File: config.mk
export PLATFORM = asap7
export DESIGN_NAME = mem_cache
export DESIGN_NICKNAME = d
export VERILOG_FILES = /design/src/rtl/mem_cache_pkg.sv /design/src/rtl/mem_cache_store.sv /design/src/rtl/mem_cache.sv
export SDC_FILE = /design/constraint.sdc
export NUM_CORES = 1
export LEC_CHECK = 0
export ABC_AREA = 1
export BUFFER_PORTS_ARGS = -buffer_cell BUFx2_ASAP7_75t_R
export CAP_MARGIN = 20
export CORE_MARGIN = 1
export CORE_UTILIZATION = 42
export CORNER = TC
export DETAILED_ROUTE_END_ITERATION = 16
export PLACE_DENSITY = 0.69
export SETUP_SLACK_MARGIN = 40.0
export SLEW_MARGIN = 20
export SYNTH_ARGS = -nofsm -noshare
export SYNTH_HDL_FRONTEND = slang
export SYNTH_SLANG_ARGS = --single-unit
export TNS_END_PERCENT = 10
File: constraint.sdc
# times in ps, capacitances in fF
create_clock -name clk -period 700 [get_ports clk]
set_clock_uncertainty 20 [all_clocks]
set_input_delay 175 -clock clk [delete_from_list [all_inputs] [get_ports clk]]
set_output_delay 175 -clock clk [all_outputs]
set_load 1 [all_outputs]
File: src/rtl/mem_cache_pkg.sv
// Shared types and default geometry for the direct-mapped write-through cache.
package mem_cache_pkg;

    localparam int DEF_LINES  = 16;
    localparam int DEF_ADDR_W = 32;
    localparam int IDX_W      = $clog2(DEF_LINES);
    localparam int TAG_W      = DEF_ADDR_W - 2 - IDX_W;

    typedef enum logic [2:0] {
        IDLE,
        LOOKUP,
        FILL,
        WRITE,
        RESP
    } state_e;

    typedef struct packed {
        logic             valid;
        logic [TAG_W-1:0] tag;
        logic [31:0]      data;
    } line_t;

endpackage

File: src/rtl/mem_cache_store.sv
// Tag/valid/data arrays for the cache: asynchronous read, one synchronous write port,
// valid bits cleared by async reset or by a flush pulse.
module mem_cache_store #(
    parameter int LINES = 16,
    parameter int IDX_W = 4,
    parameter int TAG_W = 26
) (
    input  logic             clk,
    input  logic             reset,
    input  logic             flush,
    input  logic [IDX_W-1:0] rd_idx,
    output logic             rd_valid,
    output logic [TAG_W-1:0] rd_tag,
    output logic [31:0]      rd_data,
    input  logic             wr_en,
    input  logic [IDX_W-1:0] wr_idx,
    input  logic [TAG_W-1:0] wr_tag,
    input  logic [31:0]      wr_data
);

    logic [LINES-1:0] valid_q, valid_d;
    logic [TAG_W-1:0] tag_q  [LINES];
    logic [TAG_W-1:0] tag_d  [LINES];
    logic [31:0]      data_q [LINES];
    logic [31:0]      data_d [LINES];

    assign rd_valid = valid_q[rd_idx];
    assign rd_tag   = tag_q[rd_idx];
    assign rd_data  = data_q[rd_idx];

    always_comb begin
        valid_d = valid_q;
        tag_d   = tag_q;
        data_d  = data_q;
        if (flush) begin
            valid_d = '0;
        end else if (wr_en) begin
            valid_d[wr_idx] = 1'b1;
            tag_d[wr_idx]   = wr_tag;
            data_d[wr_idx]  = wr_data;
        end
    end

    always_ff @(posedge clk or negedge reset) begin
        if (!reset) begin
            valid_q <= '0;
        end else begin
            valid_q <= valid_d;
        end
    end

    // Tag and data contents survive reset; only the valid bits matter.
    always_ff @(posedge clk) begin
        tag_q  <= tag_d;
        data_q <= data_d;
    end

endmodule

File: src/rtl/mem_cache.sv
// Direct-mapped, write-through, no-write-allocate cache between the core port and a
// request/ack backing memory.
module mem_cache
    import mem_cache_pkg::*;
#(
    parameter int LINES  = DEF_LINES,
    parameter int ADDR_W = DEF_ADDR_W
) (
    input  logic              clk,
    input  logic              reset,
    input  logic              flush,
    input  logic              cpu_req,
    input  logic              cpu_we,
    input  logic [ADDR_W-1:0] cpu_adr,
    input  logic [31:0]       cpu_wd,
    output logic [31:0]       cpu_rd,
    output logic              cpu_ready,
    output logic              mem_req,
    output logic              mem_we,
    output logic [ADDR_W-1:0] mem_adr,
    output logic [31:0]       mem_wd,
    input  logic [31:0]       mem_rd,
    input  logic              mem_ack
);

    localparam int IW = $clog2(LINES);
    localparam int TW = ADDR_W - 2 - IW;

    state_e              state_q, state_d;
    logic [ADDR_W-3:0]   adr_q, adr_d;
    logic                we_q, we_d;
    logic [31:0]         wd_q, wd_d;
    logic [31:0]         rd_q, rd_d;
    logic                mem_req_q, mem_req_d;
    logic                mem_we_q, mem_we_d;
    logic [ADDR_W-1:0]   mem_adr_q, mem_adr_d;
    logic [31:0]         mem_wd_q, mem_wd_d;

    logic [IW-1:0]       idx;
    logic [TW-1:0]       tag;
    logic                line_valid;
    logic [TW-1:0]       line_tag;
    logic [31:0]         line_data;
    logic                hit;
    logic                wr_en;
    logic [31:0]         wr_data;
    logic                flush_clr;
    logic                adr_lsb_unused;

    // Byte offset is dropped; only the word address is kept.
    assign adr_lsb_unused = ^cpu_adr[1:0];

    assign idx = adr_q[IW-1:0];
    assign tag = adr_q[ADDR_W-3:IW];
    assign hit = line_valid && (line_tag == tag);

    mem_cache_store #(
        .LINES (LINES),
        .IDX_W (IW),
        .TAG_W (TW)
    ) u_store (
        .clk      (clk),
        .reset    (reset),
        .flush    (flush_clr),
        .rd_idx   (idx),
        .rd_valid (line_valid),
        .rd_tag   (line_tag),
        .rd_data  (line_data),
        .wr_en    (wr_en),
        .wr_idx   (idx),
        .wr_tag   (tag),
        .wr_data  (wr_data)
    );

    always_comb begin
        state_d   = state_q;
        adr_d     = adr_q;
        we_d      = we_q;
        wd_d      = wd_q;
        rd_d      = rd_q;
        mem_req_d = mem_req_q;
        mem_we_d  = mem_we_q;
        mem_adr_d = mem_adr_q;
        mem_wd_d  = mem_wd_q;
        wr_en     = 1'b0;
        wr_data   = mem_rd;
        flush_clr = 1'b0;

        case (state_q)
            IDLE: begin
                if (flush) begin
                    flush_clr = 1'b1;
                end else if (cpu_req) begin
                    adr_d   = cpu_adr[ADDR_W-1:2];
                    we_d    = cpu_we;
                    wd_d    = cpu_wd;
                    state_d = LOOKUP;
                end
            end
            LOOKUP: begin
                if (we_q) begin
                    mem_req_d = 1'b1;
                    mem_we_d  = 1'b1;
                    mem_adr_d = {adr_q, 2'b00};
                    mem_wd_d  = wd_q;
                    state_d   = WRITE;
                end else if (hit) begin
                    rd_d    = line_data;
                    state_d = RESP;
                end else begin
                    mem_req_d = 1'b1;
                    mem_we_d  = 1'b0;
                    mem_adr_d = {adr_q, 2'b00};
                    state_d   = FILL;
                end
            end
            FILL: begin
                if (mem_ack) begin
                    wr_en     = 1'b1;
                    wr_data   = mem_rd;
                    rd_d      = mem_rd;
                    mem_req_d = 1'b0;
                    state_d   = RESP;
                end
            end
            // The line cannot change while waiting, so the hit is re-evaluated here.
            WRITE: begin
                if (mem_ack) begin
                    if (hit) begin
                        wr_en   = 1'b1;
                        wr_data = wd_q;
                    end
                    mem_req_d = 1'b0;
                    state_d   = RESP;
                end
            end
            RESP: begin
                state_d = IDLE;
            end
            default: begin
                state_d = IDLE;
            end
        endcase
    end

    always_ff @(posedge clk or negedge reset) begin
        if (!reset) begin
            state_q   <= IDLE;
            adr_q     <= '0;
            we_q      <= 1'b0;
            wd_q      <= '0;
            rd_q      <= '0;
            mem_req_q <= 1'b0;
            mem_we_q  <= 1'b0;
            mem_adr_q <= '0;
            mem_wd_q  <= '0;
        end else begin
            state_q   <= state_d;
            adr_q     <= adr_d;
            we_q      <= we_d;
            wd_q      <= wd_d;
            rd_q      <= rd_d;
            mem_req_q <= mem_req_d;
            mem_we_q  <= mem_we_d;
            mem_adr_q <= mem_adr_d;
            mem_wd_q  <= mem_wd_d;
        end
    end

    assign cpu_rd    = rd_q;
    assign cpu_ready = (state_q == RESP);
    assign mem_req   = mem_req_q;
    assign mem_we    = mem_we_q;
    assign mem_adr   = mem_adr_q;
    assign mem_wd    = mem_wd_q;

endmodule

After elaboration in Yosys (flattened, before gate mapping)

Cells that the tools add are included.
W data, S select, Z words.

Magnitude comparators: 4
Equality and inequality tests: 13
Muxes and demuxes: 45
Bitwise operators: 4
Reductions and logical operators: 15

Operators with widths:

| cell                 | count |
|---|---|
| $bwmux W512          | 1 |
| $bwmux W416          | 1 |
| $mux W32             | 11 |
| $bmux W32 S4         | 1 |
| $demux W32 S4        | 1 |
| $bmux W26 S4         | 1 |
| $demux W26 S4        | 1 |
| $mux W26             | 3 |
| $pmux W32 S2         | 1 |
| $mux W16             | 2 |
| $eq A26 B26 Y1       | 1 |
| $or A16 B16 Y16      | 1 |
| $mux W3              | 5 |
| $mux W1              | 12 |
| $ne A2 B2 Y1 const B | 6 |
| $pmux W3 S3          | 1 |
| $reduce_and A3 Y1    | 3 |
| $eq A3 B2 Y1 const B | 2 |
| $reduce_and A2 Y1    | 3 |
| $reduce_bool A2 Y1   | 3 |
| $ge A5 B5 Y1 const B | 1 |
| $lt A4 B5 Y1 const B | 1 |
| $lt A5 B1 Y1 const B | 1 |
| $not A4 Y5           | 1 |
| 13 further kinds     | 17 |

Register bits after elaboration: 1108
Input bits: 102
Output and inout bits: 99
Word-level logic and storage cells: 123

Logic depth before layout (Yosys ltp)

Gate-level depths: netlist of the first run.

Depth in word-level cells: 11
Depth in mapped cells: 21
Depth with buffers taken out: 16

Cells and area by module

A second synthesis of the first run with hierarchy kept.

Cell total of the unflattened synthesis: 6268
Area, all modules: 823.420 µm²

Modules (own cells, without submodules):

| module          | instances | cells each | area an instance (µm²) |
|---|---|---|---|
| mem_cache_store | 1         | 5244       | 686.805 |
| mem_cache       | 1         | 1024       | 136.615 |

Worst setup path before layout of the first run

No wires, ideal clock.

Path type: register to register
Start: register adr_q[0]
End: register u_store.data_q[18] (netlist bit)
Library setup time: 21.3 ps
Arrival time: 501.9 ps
Data required time: 658.7 ps
Slack: 156.8 ps
Cell stages (with the launch flop): 19
Buffers on the path: 5
Path through: DFFASRHQNx1 -> BUFx6f -> BUFx3 -> BUFx4f -> NAND2x1 -> OAI22x1 -> NOR2x1 -> NOR2x1 -> NAND3x1 -> NOR2x1 -> NAND2x1 -> NOR2x1 -> NAND2x1 -> NOR2x1 -> BUFx2 -> AOI21x1 -> NOR2x1 -> BUFx2 -> OAI21x1

Word-level cells in the longest chain between the ends: 10
Elaborated cells on any way between the ends: 21

RTL lines:

| element                                                                  | RTL line                                     | source |
|---|---|---|
| from (decl)                                                              | mem_cache.sv:30                              | `logic [ADDR_W-3:0] adr_q, adr_d;` |
| from (signal assigned)                                                   | mem_cache.sv:159                             | `adr_q <= adr_d;` |
| $not A4 Y5 (implied by the code)                                         | mem_cache_store.sv:28, mem_cache_store.sv:40 |  |
| $bmux W26 S4                                                             | mem_cache_store.sv:28                        | `assign rd_tag = tag_q[rd_idx];` |
| $mux W26 (implied by the code) (2 in series)                             | mem_cache_store.sv:28                        |  |
| $eq A26 B26 Y1                                                           | mem_cache.sv:55                              | `assign hit = line_valid && (line_tag == tag);` |
| $logic_and A1 B1 Y1                                                      | mem_cache.sv:55                              |  |
| $mux W1 / $mux W32 (equally long branches)                               | mem_cache.sv:129                             | `if (hit) begin` |
| $mux W1 / $mux W32 (equally long branches)                               | mem_cache.sv:128                             | `if (mem_ack) begin` |
| $pmux W1 S2 / $mux W32 (equally long branches)                           | -                                            |  |
| $reduce_and A2 Y1 (no source line) / $bwmux W512 (equally long branches) | -                                            |  |
| to (signal assigned)                                                     | mem_cache_store.sv:55                        | `data_q <= data_d;` |
| to (decl)                                                                | mem_cache_store.sv:24                        | `logic [31:0] data_q [LINES];` |

Parallel ways exist; a longest one is shown, timed or not. The select of a mux whose other input is x is not followed.
A chain may end at the register's enable or synchronous reset.

Final worst setup path of the first run

Start: register adr_q[0]
End: register u_store.data_q[235] (netlist bit)

The elaborated chain is that of the path after synthesis.

==> results of run 1 <==
[cells in the mapped netlist, drive strengths merged]
cell type and instances:
NOR3 45, TIELO 1, INV 1207, OAI22 15
OAI21 2064, AOI21 289, AOI211 5, TIEHI 1
AO21 97, NAND2 334, DFFASRHQN 178, AO221 105
NOR2 472, OA21 57, AO32 14, AOI22 56
AND3 8, NAND3 32, AOI221 13, BUF 594
AND2 9, XNOR2 3, OR3 3, DFFHQN 928
AO22 151, XOR2 9
[cells by family (layout without fill, tap and decap cells)]
group,Yosys count,after routing
flops,1106,1106
simple gates,903,903
xor+xnor,12,12
other cells,2,180
compound gates,2866,2866
buf+inv,1801,1840
[worst paths after layout]
| kind | from | end | slack (ps) | cells after the start |
|---|---|---|---|---|
| min | u_store.valid_q[3] | u_store.valid_q[3] | 38 | 1 |
| min in group asynchronous | reset | cpu_rd[27] | 55 | 1 |
| max reg2reg | adr_q[0] | u_store.data_q[235] | 5 | 17 |
| min reg2reg | u_store.valid_q[3] | u_store.valid_q[3] | 38 | 1 |
| max | adr_q[0] | u_store.data_q[235] | 5 | 17 |
| max in group asynchronous | reset | mem_adr[15] | 421 | 2 |
[layout make-up]
type	instances	area share
Multi-Input combinational cell	3781	0.462
Sequential cell	1106	0.364
Timing Repair Buffer	526	0.0605
Inverter	1207	0.0576
Clock buffer	82	0.0318
Tap cell	418	0.0131
Tie cell	180	0.00847
Clock inverter	24	0.00295
Timing Repair inverter	1	0.0000941
[through the flow]
step	hold slack (ps)	utilization	cell area (µm²)
after CTS	38.5	0.450	920
after global routing	40.1	0.455	930
final	38.5	0.455	930
after global placement	38.5	0.434	887
after floorplan	36.1	-	872
after detailed placement	38.8	0.434	887
[state kept, by name, summed over array words and instances (netlist names)]
register         cells
u_store.data_q     512
u_store.tag_q      416
mem_adr             30
state_q              3
mem_req              1
u_store.valid_q     16
wd_q                32
mem_we               1
we_q                 1
adr_q               30
cpu_rd              32
mem_wd              32
[timing repair]
action / CTS / global route
hold buffers: 0 / 0
pin swaps: 0 / 22
gates cloned: 0 / 5
gates resized for setup: 1 / 62
setup endpoints to repair: 585 / 880
setup buffers: 2 / 47
[layer usage]
| metal | up-vias | share of wire | track usage |
|---|---|---|---|
| M1 | 21900 | - | - |
| M2 | 34600 | 0.36 | 0.284 |
| M3 | 4307 | 0.49 | 0.240 |
| M4 | 284 | 0.13 | 0.0273 |
| M5 | 2 | 0.015 | 0.0129 |
| M6 | 0 | 0 | 0 |
| M7 | - | 0 | 0 |
[worst max-delay path, cell delays in order (launching register included)]
cell	delay [ps]
DFFASRHQNx1	70
BUFx10	34
BUFx24	32
NAND2x1	50
AOI21x1	23
INVx1	19
AOI21x1	14
NOR2x1	23
NAND3x1	14
NAND2x1	23
NAND2x1	14
NOR2x1	26
NAND3x2	24
OAI21x1	21
BUFx6f	32
NAND2x1	22
BUFx10	36
OAI21x1	35
[report_power, final]
part | internal [mW] | switching (mW)
Sequential | 3.14 | 0.349
Clock | 0.962 | 0.696
Combinational | 1.47 | 3.13
[cell usage in the layout, fill, tap and decap left out, types with 9 or more instances in the layout]
cell type    synthesis  layout
AO21x1              97      97
AO221x1            105     105
AO22x1             151     151
AO32x1              14      14
AOI21x1            289     289
AOI221x1            13      13
AOI22x1             56      56
BUFx10               0      22
BUFx2              480     197
BUFx24               0      64
BUFx3               72     171
BUFx4f               3      15
BUFx6f              26     120
DFFASRHQNx1        178     178
DFFHQNx1           928     928
INVx1             1202    1183
INVx3                1      31
NAND2x1            323     308
NAND2x2             11      26
NAND3x1             32      31
NOR2x1             470     463
NOR2x2               2       9
NOR3x1              45      37
OA21x2              57      57
OAI21x1           2064    2064
OAI22x1             15      15
TIEHIx1              1     178
XOR2x2               9       9
==> summary.txt, run 1 <==
status -> completed
IO Port Bufs -> 196
CTS root buffer -> BUFx16f
Routed WL -> 22,400 µm
first-pass GRT wire length -> 32,300 µm
synth warn -> 1
Inst Count DP -> 7,163
htree depth -> 2
Setup Viol. Count Final -> 0
cell taking the most area after synthesis -> DFFHQNx1
Via density -> 8.35
Clock transition at path regs -> 18 ps
area of the multi-input gates -> 429 µm²
Clock Latency Late Sink -> 102 ps
Leak -> 809 nW
Power Density -> 10,500 mW/mm²
core area -> 0.00204 mm²
Synth Cell Area -> 865 µm²
Syn Area/Cell -> 0.129 µm²
initial detailed-routing violation count -> 1,222
GRT overflow -> 0
max_slew headroom -> 0.216
Cell Rows -> 167
Fmax -> 1.44 GHz
Slew @ Worst Pin -> 251 ps
Simple-Gate Fraction of Synth Area -> 0.0987
gr usage total -> 0.116
Detailed Place HPWL -> 14,000 µm
CTS buffer count -> 56
DR WL M3 -> 11,000 µm
CTS Buffer Depth -> 3
sequential fraction of the synthesis area -> 0.391
period utilization -> 0.994
post-synth top area share -> 0.313
pre-CTS setup slack -> 24.0 ps
Syn Inst Count -> 6,690
Final WS setup -> 4.50 ps
fin nets -> 6,961
Antenna Nets Post-Route -> 0
IO Pins -> 201
routability cong. -> 0.581
share of layout cells above drive strength 1 -> 0.113
number of global-route vias before repair -> 51,500
post-synthesis xor/xnor area fraction -> 0.00223
M2 wire length -> 8100 µm
Initial Utilization -> 0.423
DRT Pass-1 Iters -> 5
HP Class -> flop to flop
area grow syn2layout -> 7.52%
max-slew violation count -> 0
Compound-Gate Fraction of Synth Area -> 0.393
Worst setup SP type -> flop
CTS sink cnt -> 1,106
CTS tree -> built
largest net degree at the start of global routing -> 129
antenna cells -> 0
Filler cells -> 9,580
vias -> 61,100
Storage cell area -> 338 µm²
max_cap viols -> 0
Required @ worst endpoint -> 753 ps
VDD IR max -> 4630 µV
Cell variety after synth -> 35
Crit Path Max Fanout -> 61
fin crit period -> 695 ps
Adder-Cell Fraction of Synth Area -> 0
Setup TNS -> 0 ps
routed length per instance -> 3.05 µm
top post-synthesis cells by area -> DFFHQNx1, OAI21x1, DFFASRHQNx1
synthesized flop and latch total -> 1,106
WL M4 -> 2970 µm
CP arrival -> 749 ps
Layout Cells excl Fill -> 7,325
Pwr Total -> 9.75 mW
die height -> 47.4 µm
Die W -> 47.4 µm
main combinational cell family by area after synthesis -> compound AO/OA/AOI/OAI gates
final hold vios -> 0
die area -> 0.00224 mm²
RSZ-0062 raised after global routing -> yes
DRC -> 0
Setup CP Type -> flop to flop
CP endpoint kind -> flop
Note: power is estimated with default switching activity, not from simulation.
==> run 2: changes to the inputs <==
--- a/config.mk
+++ b/config.mk
@@ -8,11 +8,13 @@
 export ABC_AREA = 1
 export BUFFER_PORTS_ARGS = -buffer_cell BUFx2_ASAP7_75t_R
 export CAP_MARGIN = 20
+export CELL_PAD_IN_SITES_DETAIL_PLACEMENT = 0
+export CELL_PAD_IN_SITES_GLOBAL_PLACEMENT = 1
 export CORE_MARGIN = 1
 export CORE_UTILIZATION = 42
 export CORNER = TC
 export DETAILED_ROUTE_END_ITERATION = 16
-export PLACE_DENSITY = 0.69
+export PLACE_DENSITY = 0.8
 export SETUP_SLACK_MARGIN = 40.0
 export SLEW_MARGIN = 20
 export SYNTH_ARGS = -nofsm -noshare
==> run 2 against run 1 <==
Die area is the same. Worst setup slack gained 40 ps. Worst hold slack gained 0.19 ps. Global-route usage grew 0.16 points. Routed wire length grew 1.2%.
==> summary.txt, run 2 (same netlist as run 1, synthesis figures left out) <==
CP cell instances -> BUFx6f -> BUFx6f -> BUFx3 -> BUFx6f -> BUFx6f -> NOR2x1 -> INVx1 -> AOI21x1 -> OAI21x1 -> AND2x2 -> AOI21x1 -> NOR2x1 -> NAND2x1 -> NOR2x1 -> NAND2x1 -> NOR2x2 -> AOI21x1 -> BUFx6f -> BUFx24 -> OAI21x1 -> OAI21x1
Setup CP Type -> flop to flop
slowest cell delay on critical path -> 61 ps
Worst setup SP type -> flop
hold_buf cts -> 0
Leak -> 793 nW
IO Pins -> 201
Routed WL -> 22,600 µm
share of layout cells above drive strength 1 -> 0.105
Crit Path Max Fanout -> 70
DRT Pass-1 Iters -> 5
Fmax -> 1.52 GHz
Filler cells -> 9,694
final hold vios -> 0
Clock transition at path regs -> 18 ps
status -> completed
Buf/Inv on CP -> 8
area grow syn2layout -> 6.63%
fin nets -> 6,932
M2 wire length -> 8510 µm
Largest register FFs -> 512
top flop regs -> u_store.data_q (512), u_store.tag_q (416)
area of the multi-input gates -> 427 µm²
htree depth -> 2
max-slew violation count -> 0
max_slew headroom -> 0.168
Setup TNS -> 0 ps
Inst Count DP -> 7,176
HP Class -> flop to flop
Via density -> 8.34
CTS root buffer -> BUFx16f
Clock Latency Late Sink -> 101 ps
antenna cells -> 0
RSZ-0062 raised after global routing -> yes
Die W -> 47.4 µm
IO Port Bufs -> 196
Layout Cells excl Fill -> 7,296
GRT overflow -> 0
Pwr Total -> 9.72 mW
CTS tree -> built
die area -> 0.00224 mm²
Detailed Place HPWL -> 14,300 µm
die height -> 47.4 µm
Power Density -> 10,500 mW/mm²
Cell Rows -> 167
CP arrival -> 712 ps
Setup Viol. Count Final -> 0
Biggest register -> u_store.data_q
CTS Buffer Depth -> 3
DR WL M3 -> 11,100 µm
largest net degree at the start of global routing -> 107
Antenna Nets Post-Route -> 0
Slew @ Worst Pin -> 266 ps
first-pass GRT wire length -> 32,600 µm
CTS buffer count -> 58
period utilization -> 0.937
WHS -> 38.7 ps
Required @ worst endpoint -> 756 ps
max_cap viols -> 0
routed length per instance -> 3.10 µm
leading cell type in the layout, fill and taps excluded -> OAI21x1
Top cell by count, worst path -> BUFx6f
CP endpoint kind -> flop
vias -> 60,900
routability cong. -> 0.574
VDD IR max -> 5630 µV
critical path's slowest cell -> DFFASRHQNx1
number of global-route vias before repair -> 51,500
Initial Utilization -> 0.423
gr usage total -> 0.118
fin crit period -> 656 ps
post-route core utilization -> 0.451
delay-heaviest family, CP -> buffers and inverters
most frequent cells in the layout -> OAI21x1, INVx1, DFFHQNx1, NOR2x1, NAND2x1
WL M4 -> 2720 µm
DR top layer -> M7
Storage cell area -> 338 µm²
DRC -> 0
initial detailed-routing violation count -> 1,118
core area -> 0.00204 mm²
CTS sink cnt -> 1,106
==> run 2: path summary, 6_finish.rpt <==
kind                                  endpoint                 from  slack [ps]  cells past startpoint
min in group asynchronous           cpu_rd[18]                reset          53                      1
hold / removal             u_store.valid_q[15]  u_store.valid_q[15]          39                      1
setup reg to reg            u_store.tag_q[274]             adr_q[0]          44                     21
max in group asynchronous          mem_adr[24]                reset         453                      2
hold reg to reg            u_store.valid_q[15]  u_store.valid_q[15]          39                      1
setup / recovery            u_store.tag_q[274]             adr_q[0]          44                     21
==> run 2: layout make-up <==
class / count / share of cell area
multi-input combinational: 3781 / 0.463
sequential: 1106 / 0.367
inverter: 1207 / 0.0580
timing repair buffer: 496 / 0.0559
clock buffer: 87 / 0.0324
tap: 418 / 0.0132
tie: 180 / 0.00854
clock inverter: 21 / 0.00223
==> run 2: worst reg2reg max path: cells and delay by family (launching register included) <==
| kind | cells | stage delay (ps) |
|---|---|---|
| AO/OA/AOI/OAI | 6 | 167 |
| buffers and inverters | 8 | 218 |
| flip-flops | 1 | 61 |
| AND/OR/NAND/NOR | 7 | 167 |
==> run 2: stage by stage <==
| step | instance area [µm²] | worst slack (ps) |
|---|---|---|
| finish | 922 | 44.0 |
| global route | 922 | 39.6 |
| CTS | 921 | 46.8 |
| detailed placement | 888 | 14.6 |
| global placement | 888 | 10.8 |
| floorplan | 872 | 157 |
==> run 2: where the power goes <==
part	total, mW	switching [mW]	internal, mW
registers	3.51	0.366	3.15
logic	4.56	3.10	1.45
clock network	1.65	0.686	0.962
==> run 2: what timing repair did <==
item,in CTS,in global routing
setup buffers,7,5
endpoints found under the setup margin,939,742
hold endpoints to repair,0,0
gates resized for setup,0,4
==> run 2: metal layers <==
layer / track usage / up-vias
M5: 0.00983 / 16
M2: 0.291 / 34800
M7: 0.000710 / -
M3: 0.243 / 3947
M4: 0.0270 / 249
M1: - / 21900
M6: 0.000137 / 9
